**src/rtl/uart_pkg.sv**
```systemverilog
// uart_pkg: register map, status bit positions, receiver states and divisor floor shared by the UART blocks.
package uart_pkg;
  localparam logic [1:0] ADDR_DATA   = 2'd0;
  localparam logic [1:0] ADDR_STATUS = 2'd1;
  localparam logic [1:0] ADDR_DIV    = 2'd2;
  localparam logic [1:0] ADDR_CTRL   = 2'd3;
  localparam int ST_VALID   = 0;
  localparam int ST_OVERRUN = 1;
  localparam int ST_FRAME   = 2;
  localparam int ST_BUSY    = 3;
  localparam int DIV_MIN    = 4;
  typedef enum logic [1:0] {IDLE, START, DATA, STOP} rx_state_e;
endpackage

```
**src/rtl/uart_sync2.sv**
```systemverilog
// uart_sync2: two-flop synchroniser for an idle-high asynchronous input; both stages reset to 1.
module uart_sync2 (
  input  logic clk,
  input  logic rst,
  input  logic d,
  output logic q
);
  logic [1:0] sync_q, sync_d;
  always_comb sync_d = {sync_q[0], d};
  always_ff @(posedge clk) sync_q <= rst ? 2'b11 : sync_d;
  assign q = sync_q[1];
endmodule

```
**src/rtl/uart_rx.sv**
```systemverilog
// uart_rx: 8N1 receiver with mid-bit sampling, programmable divisor and a 4-register host interface.
module uart_rx import uart_pkg::*; #(
  parameter logic [7:0] DIV_RST = 8'd130,
  parameter int         DIV_MIN = uart_pkg::DIV_MIN
) (
  input  logic       clk,
  input  logic       rst,
  input  logic       en,
  input  logic [1:0] addr,
  input  logic       re,
  input  logic       we,
  input  logic [7:0] wdata,
  output logic [7:0] rdata,
  input  logic       rx,
  output logic       rx_irq
);
  rx_state_e  state_q, state_d;
  logic [7:0] cnt_q, cnt_d, div_q, div_d, shift_q, shift_d, rx_data_q, rx_data_d;
  logic [7:0] div_reg_q, div_reg_d, rdata_q, rdata_d, d_eff, rd_mux;
  logic [2:0] bitn_q, bitn_d;
  logic       rx_valid_q, rx_valid_d, overrun_q, overrun_d, frame_err_q, frame_err_d;
  logic       irq_en_q, irq_en_d, rx_prev_q, rx_s;
  logic       rd, wr, done_ok, done_bad, valid_kept, w1c_st;
  uart_sync2 u_sync (.clk(clk), .rst(rst), .d(rx), .q(rx_s));
  assign rd     = re & ~we;
  assign wr     = we;
  assign w1c_st = wr && addr == ADDR_STATUS;
  assign d_eff  = (div_reg_q < 8'(DIV_MIN)) ? 8'(DIV_MIN) : div_reg_q;
  always_comb begin
    state_d  = state_q;
    cnt_d    = cnt_q + 8'd1;
    bitn_d   = bitn_q;
    shift_d  = shift_q;
    div_d    = div_q;
    done_ok  = 1'b0;
    done_bad = 1'b0;
    case (state_q)
      IDLE: begin
        cnt_d = '0;
        if (rx_prev_q && !rx_s) begin
          state_d = START;
          div_d   = d_eff;
        end
      end
      START: if (cnt_q == (div_q >> 1) - 8'd1) begin
        cnt_d   = '0;
        bitn_d  = '0;
        state_d = rx_s ? IDLE : DATA;
      end
      DATA: if (cnt_q == div_q - 8'd1) begin
        cnt_d   = '0;
        shift_d = {rx_s, shift_q[7:1]};
        bitn_d  = bitn_q + 3'd1;
        state_d = (bitn_q == 3'd7) ? STOP : DATA;
      end
      STOP: if (cnt_q == div_q - 8'd1) begin
        cnt_d    = '0;
        state_d  = IDLE;
        done_ok  = rx_s;
        done_bad = ~rx_s;
      end
      default: state_d = IDLE;
    endcase
    if (!en) begin
      state_d  = IDLE;
      cnt_d    = '0;
      done_ok  = 1'b0;
      done_bad = 1'b0;
    end
  end
  // A same-edge RXDATA read frees the holding register, so a completing byte loads instead of overrunning.
  always_comb begin
    valid_kept  = rx_valid_q & ~(rd && addr == ADDR_DATA);
    rx_valid_d  = valid_kept | done_ok;
    rx_data_d   = (done_ok && !valid_kept) ? shift_q : rx_data_q;
    overrun_d   = (overrun_q & ~(w1c_st & wdata[ST_OVERRUN])) | (done_ok & valid_kept);
    frame_err_d = (frame_err_q & ~(w1c_st & wdata[ST_FRAME])) | done_bad;
    div_reg_d   = (wr && addr == ADDR_DIV) ? wdata : div_reg_q;
    irq_en_d    = (wr && addr == ADDR_CTRL) ? wdata[0] : irq_en_q;
    rd_mux      = addr == ADDR_DATA   ? rx_data_q :
                  addr == ADDR_STATUS ? {4'b0, state_q != IDLE, frame_err_q, overrun_q, rx_valid_q} :
                  addr == ADDR_DIV    ? div_reg_q : {7'b0, irq_en_q};
    rdata_d     = rd ? rd_mux : rdata_q;
  end
  always_ff @(posedge clk) begin
    if (rst) begin
      state_q     <= IDLE;
      cnt_q       <= '0;
      bitn_q      <= '0;
      shift_q     <= '0;
      div_q       <= DIV_RST;
      rx_data_q   <= '0;
      rx_valid_q  <= 1'b0;
      overrun_q   <= 1'b0;
      frame_err_q <= 1'b0;
      div_reg_q   <= DIV_RST;
      irq_en_q    <= 1'b0;
      rdata_q     <= '0;
      rx_prev_q   <= 1'b1;
    end else begin
      state_q     <= state_d;
      cnt_q       <= cnt_d;
      bitn_q      <= bitn_d;
      shift_q     <= shift_d;
      div_q       <= div_d;
      rx_data_q   <= rx_data_d;
      rx_valid_q  <= rx_valid_d;
      overrun_q   <= overrun_d;
      frame_err_q <= frame_err_d;
      div_reg_q   <= div_reg_d;
      irq_en_q    <= irq_en_d;
      rdata_q     <= rdata_d;
      rx_prev_q   <= rx_s;
    end
  end
  assign rdata  = rdata_q;
  assign rx_irq = rx_valid_q & irq_en_q;
endmodule

```
**config.mk**
```make
export PLATFORM = ihp-sg13g2
export DESIGN_NAME = uart_rx
export DESIGN_NICKNAME = d
export VERILOG_FILES = /design/src/rtl/uart_pkg.sv /design/src/rtl/uart_sync2.sv /design/src/rtl/uart_rx.sv
export SDC_FILE = /design/constraint.sdc
export NUM_CORES = 1
export LEC_CHECK = 0
export BUFFER_PORTS_ARGS = -buffer_cell sg13g2_buf_2
export CAP_MARGIN = 20
export CORE_UTILIZATION = 24
export DETAILED_ROUTE_END_ITERATION = 12
export SYNTH_ARGS = -nofsm -noshare
export SYNTH_HDL_FRONTEND = slang
export SYNTH_SLANG_ARGS = --single-unit
```
**constraint.sdc**
```tcl
create_clock -name clk -period 1.8 [get_ports clk]
set_clock_uncertainty 0.05 [all_clocks]
set_input_delay 0.36 -clock clk [delete_from_list [all_inputs] [get_ports clk]]
set_output_delay 0.36 -clock clk [all_outputs]
set_load 0.01 [all_outputs]
```
==> results.toml, run 1 <==
[logic_synthesis]
synth_area_sq_um = 5870
synth-compound-area-share = 0.116
synth_xor_area_frac = 0.0420
ys_top_cells_by_count = "60 x dfrbpq_1, 47 x nand2_1, 32 x a21oi_1"
synth_mux_area_frac = 0.0498
synth-seq-cells = 60
synth.most_common_cell = "dfrbpq_1"
yosysSeqAreaShare = 0.501
yosysTopAreaCell = "dfrbpq_1"
synthCells = 354
synth_top_area_frac = 0.501
synth_area_leaders = "dfrbpq_1 50%, nand2_1 5.8%, a21oi_1 4.9%"
ys.flop_type = "dfrbpq_1"
yosys.area_share.simple = 0.258
yosys_warnings = 1
synth_comb_area_leader = "simple AND/OR/NAND/NOR gates"
avgSynthCellArea_sq_um = 16.6
synth_cell_types = 32

[die]
pin_count = 25
fp-row-count = 41
nWellTaps = 0
start_util = 0.243
core_region_area_sq_um = 24200
dieArea_sq_um = 36600
die_w_um = 191
die_y_um = 191

[clock_tree]
clock_latency_ns = 0.29
clk_pin_slew_ns = 0.03
cts_tree = "done"
clock_sinks = 60
cts_buffers = 17
cts_max_level = 4
clockBufferDepth = 2
root_buffer = "buf_8"

[routing]
wl_per_cell_um = 23.2
drtAntennaViolNets = 0
drc = 0
wl_um = 10900
via_per_inst = 5.77
drtPass1Iterations = 4
drt_first_iter_violations = 149
vias = 2717

[cells_and_area]
final_area_sq_um = 7370
drive_above_1_share = 0.102
syn_to_final_growth_pct = 25.6
nFillCells = 1621
antenna_cells = 0
final_net_count = 485
final_util = 0.305

[power_and_ir_drop]
p_int_mw = 3.20
peakVddDrop_mv = 8.95
leakage_nw = 1080
swShare = 0.153
power_density_nw_per_um2 = 512
power_frac_comb = 0.035
switchingPower_uw = 578
seqPwrFrac = 0.482
power.share.clock = 0.483

[sta]
tns_ns = 0
setup_viol = 0
rsz0062_at_grt = "false"
timing.final.hold_violations = 0
fanout_violations = 1
min_period_ns = 1.70
fmax_mhz = 589
post-route-period-util = 0.943
relSlewSlack = 0.870
slew_viol_final = 0
tightest_slew_ns = 0.325

[critical_path]
timing.rr.end = "rx_data_q[1]"
ff2ff_setup_slack_ns = 0.10
required_ns = 1.91
slowest_delay_ns = 0.30
cp_top_family = "simple AND/OR/NAND/NOR gates"
crit_chain = "nor3_2, nand4_1, a21o_1, or4_1, buf_2, buf_1, o21ai_1, a21oi_1"
crit_cells = 8
cp_max_fo = 8
path_buf_inv = 2
crit_arrival_ns = 1.81
reg2reg_depth = 8
crit_type = "register to register"
startpoint_type = "register"
r2r-start = "div_q[1]"
endpoint_kind = "register"
slowest_stage = "or4_1"

[place]
gp_congestion = 0.458
dpl_cell_area_sq_um = 6570
port_buffers = 24
dpl.hpwl_um = 8480

[min_path]
hp-class = "input pin to register"
whs_endpoint = "u_sync.sync_q[0]"
holdPathStages = 2
hold_start = "rx"

[grt]
track_usage = 0.0430
overflow = 0
antenna_found_initial = 0
grt_pass1_vias = 2797
grt_pass1_wl_um = 17700
grt_max_degree = 17

[flow_run]
cap_violations = 0

[outcome]
outcome = "complete, but fails checks"
violations = "max-fanout violations"
layer usage:
metal / GRT usage / vias up / wire length [um] / share of wire
Metal1: - / 1466 / - / -
Metal2: 0.109 / 1203 / 6110 / 0.56
Metal3: 0.0663 / 48 / 4570 / 0.42
Metal4: 0.000975 / 0 / 258 / 0.024
Metal5: 0 / - / 0 / 0
cell families (layout without fill, tap and decap cells):
family	Yosys count	in the layout
XOR/XNOR	17	17
AND/OR/NAND/NOR	165	165
multiplexers	15	15
buffers and inverters	27	85
flip-flops	60	60
other	1	60
AO/OA/AOI/OAI	69	69
cells in the final DEF, fill, tap and decap left out, drive strengths merged, types with 8 or more instances in the layout:
cell type / count
tiehi: 60
a21oi: 32
nor3: 14
a22oi: 11
or2: 13
nand4: 8
nor2: 15
buf: 68
mux2: 14
o21ai: 18
nor2b: 16
dfrbpq: 60
nand2b: 11
nand2: 47
inv: 17
xnor2: 12
nand3: 17
layout make-up:
class	instances	area, sq um	area share
clock buffers	17	749	0.102
clock inverters	4	21.8	0.00295
inverters	13	70.8	0.00960
multi-input cells	266	2730	0.371
flip-flops and latches	60	2940	0.399
tie cells	60	435	0.0591
repair buffers	51	419	0.0569
worst register-to-register path, stage by stage (launching register included):
cell and delay (ns):
dfrbpq_1 0.22, nor3_2 0.17, nand4_1 0.16, a21o_1 0.21, or4_1 0.30, buf_2 0.14, buf_1 0.09, o21ai_1 0.13
a21oi_1 0.10
worst max path at each step:
| stage | slack (ns) | to | from |
|---|---|---|---|
| finish | 0.10 | rx_data_q[1] | div_q[1] |
| global route | 0.02 | rx_data_q[1] | div_q[1] |
| CTS | 0.09 | rx_data_q[1] | div_q[1] |
| detailed placement | 0.17 | cnt_q[1] | div_q[0] |
| global placement | 0.20 | cnt_q[1] | div_q[1] |
| floorplan | 0.40 | rx_data_q[7] | we |
metrics by stage:
stage	std cells	total power [mW]	hold WS [ns]	setup WS [ns]
after CTS	468	3.80	0.169	0.0852
after detailed placement	447	1.96	0.220	0.166
after floorplan	413	1.92	0.216	0.400
after global placement	447	1.96	0.220	0.199
final	471	3.77	0.186	0.103
after global routing	471	3.88	0.168	0.0160
repair_timing:
item | 4_1_cts | 5_1_grt
setup endpoints to repair | 0 | 5
gates resized for setup | 0 | 3
setup buffers | 0 | 3
hold buffers | 0 | 0
power groups by stage:
| stage | clock, mW | sequential, mW | combinational (mW) |
|---|---|---|---|
| after floorplan | 0 | 1.83 | 0.0869 |
| after global placement | 0 | 1.83 | 0.124 |
| after detailed placement | 0 | 1.83 | 0.126 |
| after CTS | 1.86 | 1.82 | 0.128 |
| after global routing | 1.91 | 1.82 | 0.146 |
| final | 1.82 | 1.82 | 0.131 |
flip-flops by register name, summed over array words and instances (netlist names):
signal	flops
u_sync.sync_q	2
rx_valid_q	1
div_reg_q	8
shift_q	8
overrun_q	1
irq_en_q	1
rx_data_q	8
div_q	8
rdata	8
cnt_q	8
rx_prev_q	1
bitn_q	3
frame_err_q	1
state_q	2
Note: power is estimated with default switching activity, not from simulation.
==> run 2: changes to the inputs <==
Settings changed: SYNTH_HIERARCHICAL set to 1.
==> results.toml, run 2 <==
[routing]
via_per_inst = 5.87
wl_metal3_um = 4600
wl_um = 11600
drt_first_iter_violations = 180
drtAntennaViolNets = 0
drtPass1Iterations = 4
wl_metal4_um = 234
drc = 0
wl_per_cell_um = 23.4
wl_metal2_um = 6730
vias = 2901

[sta]
timing.final.hold_violations = 0
setup_viol = 0
post-route-period-util = 0.907
slew_viol_final = 0
holdWs_ns = 0.189
fmax_mhz = 612
tightest_slew_ns = 0.395
relSlewSlack = 0.842
fin_ws_ns = 0.167
rsz0062_at_grt = "false"
tns_ns = 0
min_period_ns = 1.63
fanout_violations = 1

[logic_synthesis]
ys.flop_type = "dfrbpq_1"
synth-seq-cells = 60
synth_area_leaders = "dfrbpq_1 47%, mux2_1 5.7%, nand2_1 5.7%"
yosysSeqAreaShare = 0.466
synth_top_area_frac = 0.466
synthCells = 389
synth_area_sq_um = 6310
yosys_warnings = 4
synth.most_common_cell = "dfrbpq_1"
yosysTopAreaCell = "dfrbpq_1"
ys_top_cells_by_count = "60 x dfrbpq_1, 50 x nand2_1, 35 x a21oi_1"
synth_cell_types = 36
avgSynthCellArea_sq_um = 16.2

[place]
dpl.hpwl_um = 9030
gp_congestion = 0.453
port_buffers = 24
placement.setup.worst_slack_ns = 0.137
dpl_cell_area_sq_um = 6860

[die]
die_y_um = 197
dieArea_sq_um = 38900
pin_count = 25
fp-row-count = 42
start_util = 0.246
core_region_area_sq_um = 25700
die_w_um = 197
nWellTaps = 0

[clock_tree]
clk_pin_slew_ns = 0.03
clock_latency_ns = 0.29
clock_sinks = 60
cts_max_level = 4
clockBufferDepth = 2
cts_tree = "done"
root_buffer = "buf_8"
cts_buffers = 17

[power_and_ir_drop]
power_density_nw_per_um2 = 498
total_power_mw = 3.81
leakage_nw = 1160
peakVddDrop_mv = 15.6

[cells_and_area]
final_area_sq_um = 7640
final_cell_mix = "60 x dfrbpq_1, 60 x tiehi, 50 x nand2_1"
syn_to_final_growth_pct = 21.0
drive_above_1_share = 0.101
antenna_cells = 0
final_net_count = 508

[grt]
grt_pass1_vias = 2935
track_usage = 0.0413
overflow = 0
grt_pass1_wl_um = 18600
antenna_found_initial = 0
grt_max_degree = 17

[critical_path]
reg2reg_depth = 6
cp_max_fo = 8
crit_arrival_ns = 1.75
endpoint_kind = "register"
required_ns = 1.92
crit_type = "register to register"
startpoint_type = "register"

[outcome]
violations = "max-fanout violations"
outcome = "complete, but fails checks"

[min_path]
hp-class = "input pin to register"
holdPathStages = 2

[flow_run]
cap_violations = 0
==> run 2: routing by layer <==
layer,vias up,share of wire,GRT usage
Metal2,1296,0.58,0.111
Metal3,48,0.40,0.0597
Metal1,1555,-,-
Metal4,2,0.020,0
Metal5,-,0.00017,0
==> run 2: metrics by stage <==
| stage | utilization | std cells |
|---|---|---|
| 3_5_place_dp | 0.267 | 473 |
| 4_1_cts | 0.297 | 494 |
| 6_report | 0.297 | 494 |
| 5_1_grt | 0.297 | 494 |
| 2_1_floorplan | - | 447 |
| 3_3_place_gp | 0.267 | 473 |
==> run 2: worst paths after layout <==
check / startpoint / to / slack, ns
hold / removal: rx / u_sync/sync_q[0] / 0.19
setup reg to reg: div_q[5] / rx_data_q[5] / 0.17
hold reg to reg: u_sync/sync_q[0] / u_sync/sync_q[1] / 0.23
setup / recovery: div_q[5] / rx_data_q[5] / 0.17
==> run 2: critical path, cell delays in order, from the launching register on <==
cell and delay [ns]:
dfrbpq_1 0.27, xnor2_1 0.16, mux2_1 0.19, o21ai_1 0.14, and2_1 0.20, and4_2 0.30
mux2_1 0.20
==> run 2: area by class of cell <==
type | instances | area (sq um)
Clock inverter | 4 | 21.8
Fill cell | 1726 | 18000
Tie cell | 60 | 435
Sequential cell | 60 | 2940
Timing Repair Buffer | 49 | 399
Multi-Input combinational cell | 296 | 3050
Clock buffer | 17 | 749
Inverter | 8 | 43.5
==> run 2: repair_timing <==
item	CTS	global route
hold buffers	0	0
gates resized for setup	0	2
setup endpoints to repair	0	11
setup buffers	0	0
==> run 2: cells by family after synthesis <==
family,after synthesis,synth area share
flops,60,0.466
other cells,2,0.00230
buf+inv,31,0.0503
mux,21,0.0635
xor+xnor,14,0.0322
compound gates,70,0.112
simple gates,191,0.274
==> run 2: report_power, final <==
group	total [mW]	switching [mW]	internal (mW)
Clock	1.83	0.497	1.33
Combinational	0.150	0.0936	0.0562
Sequential	1.82	0.0119	1.81
==> run 3: changes to the inputs <==
Settings changed: ABC_AREA set to 1, PLACE_DENSITY_LB_ADDON set to 0.2.
==> results.toml, run 3 <==
[die]
pin_count = 25
nWellTaps = 0
fp-row-count = 41
die_w_um = 194
start_util = 0.247
dieArea_sq_um = 37700
core_region_area_sq_um = 24600
die_y_um = 194

[cells_and_area]
final_cell_mix = "78 x nand2_1, 72 x inv_1, 60 x dfrbpq_1, 60 x tiehi, 41 x a21oi_1"
antenna_cells = 0
multi_input_area_sq_um = 2620
syn_to_final_growth_pct = 25.1
final_net_count = 569
mostFrequentLayoutCell = "nand2_1"
layout.area.seq_sq_um = 2940
drive_above_1_share = 0.115
final_util = 0.309
nFillCells = 1709
stdcell_count = 555

[power_and_ir_drop]
leakage_nw = 1080
power_density_nw_per_um2 = 508
peakVddDrop_mv = 4.93

[routing]
wl_metal2_um = 6340
vias = 2957
drt_first_iter_violations = 107
drtAntennaViolNets = 0
drtPass1Iterations = 4
wl_per_cell_um = 21.3
drc = 0
wl_metal4_um = 135
via_per_inst = 5.33
wl_metal3_um = 5340
wl_um = 11800

[logic_synthesis]
synth_area_sq_um = 6090
synth_cell_types = 28
synth_area_leaders = "dfrbpq_1 48%, nand2_1 9.4%, a21oi_1 6.1%"
yosysTopAreaCell = "dfrbpq_1"
avgSynthCellArea_sq_um = 14.0
yosys_warnings = 4
ys_top_cells_by_count = "79 x nand2_1, 68 x inv_1, 60 x dfrbpq_1"
synth-seq-cells = 60
synth.most_common_cell = "nand2_1"
synth_top_area_frac = 0.483
yosysSeqAreaShare = 0.483
synthCells = 435
ys.flop_type = "dfrbpq_1"

[critical_path]
crit_chain = "nor2_2, nand3_1, nand2_1, nand2_2, xnor2_1, nor2_1, nand2_2, nor3_2, buf_2, buf_4, nand4_1, nor2b_1"
required_ns = 1.93
startpoint_type = "register"
cp_top_family = "simple AND/OR/NAND/NOR gates"
slowest_stage = "dfrbpq_1"
path_buf_inv = 2
crit_cells = 12
crit_top_cell = "nand2_2"
crit_arrival_ns = 1.79
crit_type = "register to register"
slowest_delay_ns = 0.20
reg2reg_depth = 12
cp_max_fo = 8
endpoint_kind = "register"

[sta]
timing.final.hold_violations = 0
rsz0062_at_grt = "true"
slew_viol_final = 0
tightest_slew_ns = 0.280
setup_viol = 0
relSlewSlack = 0.888
fanout_violations = 1
post-route-period-util = 0.921
min_period_ns = 1.66
fmax_mhz = 603

[clock_tree]
postCtsHoldBufs = 0
cts_tree = "done"
clockBufferDepth = 2
clk_pin_slew_ns = 0.03
cts_buffers = 17
root_buffer = "buf_8"
clock_sinks = 60
clock_latency_ns = 0.29
cts_max_level = 4

[outcome]
outcome = "complete, but fails checks"
violations = "max-fanout violations"

[min_path]
holdPathStages = 3
hp-class = "input pin to register"

[place]
place_inst = 528
port_buffers = 24
dpl.hpwl_um = 9320
gp_congestion = 0.492

[grt]
overflow = 0
grt_pass1_vias = 3201
grt_pass1_wl_um = 19500
grt_max_degree = 17
track_usage = 0.0458
antenna_found_initial = 0

[flow_run]
cap_violations = 0
run 3: cell count changes after synthesis, moves of 7 or more:
cell / previous run / this run
mux2_1: 20 / 0
nor2b_1: 32 / 11
xnor2_1: 7 / 14
and2_1: 7 / 0
nor2_1: 19 / 39
nand2b_1: 12 / 1
buf_1: 15 / 6
o21ai_1: 19 / 32
nand2_1: 50 / 79
inv_1: 8 / 68
run 3: area by class of cell:
class	count	share of cell area
multi-input cells	291	0.344
inverters	72	0.0534
flip-flops and latches	60	0.386
clock buffers	17	0.0984
tie cells	60	0.0572
clock inverters	4	0.00286
repair buffers	51	0.0584
run 3: path summary, 6_finish.rpt:
kind | startpoint | endpoint | slack, ns
min | rx | u_sync/sync_q[0] | 0.17
min reg2reg | u_sync/sync_q[0] | u_sync/sync_q[1] | 0.24
max reg2reg | div_q[2] | rx_data_q[7] | 0.14
max | div_q[2] | rx_data_q[7] | 0.14
run 3: what timing repair did:
| action | CTS | global route |
|---|---|---|
| setup endpoints to repair | 0 | 13 |
| setup buffers | 0 | 6 |
| endpoints found under the hold margin | 0 | 0 |
| resized for setup | 0 | 5 |
run 3: cell families after synthesis:
| logic type | after synthesis | share of synthesized area |
|---|---|---|
| AO/OA/AOI/OAI | 85 | 0.135 |
| XOR/XNOR | 15 | 0.0358 |
| buffers and inverters | 82 | 0.0855 |
| flip-flops | 60 | 0.483 |
| other | 2 | 0.00238 |
| AND/OR/NAND/NOR | 191 | 0.259 |
run 3: per-layer routing:
| metal | part of all wire | global-route usage |
|---|---|---|
| Metal2 | 0.54 | 0.109 |
| Metal4 | 0.011 | 0 |
| Metal3 | 0.45 | 0.0773 |
| Metal5 | 0 | 0 |
run 3: per-stage QoR:
step	cell area [sq um]	setup slack (ns)	hold WS, ns	power [mW]	setup TNS [ns]
global route	7620	-0.0116	0.161	4.01	-0.0168
detailed placement	6790	0.110	0.240	2.03	0
CTS	7560	0.115	0.169	3.91	0
floorplan	6510	0.287	0.207	1.97	0
global placement	6790	0.145	0.238	2.03	0
finish	7620	0.142	0.174	3.87	0
run 3: worst register-to-register path, stage by stage (launching register included):
cell and delay (ns):
dfrbpq_1 0.20, nor2_2 0.14, nand3_1 0.20, nand2_1 0.08, nand2_2 0.07, xnor2_1 0.10, nor2_1 0.09, nand2_2 0.09
nor3_2 0.10, buf_2 0.11, buf_4 0.11, nand4_1 0.10, nor2b_1 0.10
run 3: power breakdown:
part	internal (mW)	switching, mW
registers	1.83	0.0184
logic	0.0603	0.114
clock network	1.33	0.517
total	3.22	0.649
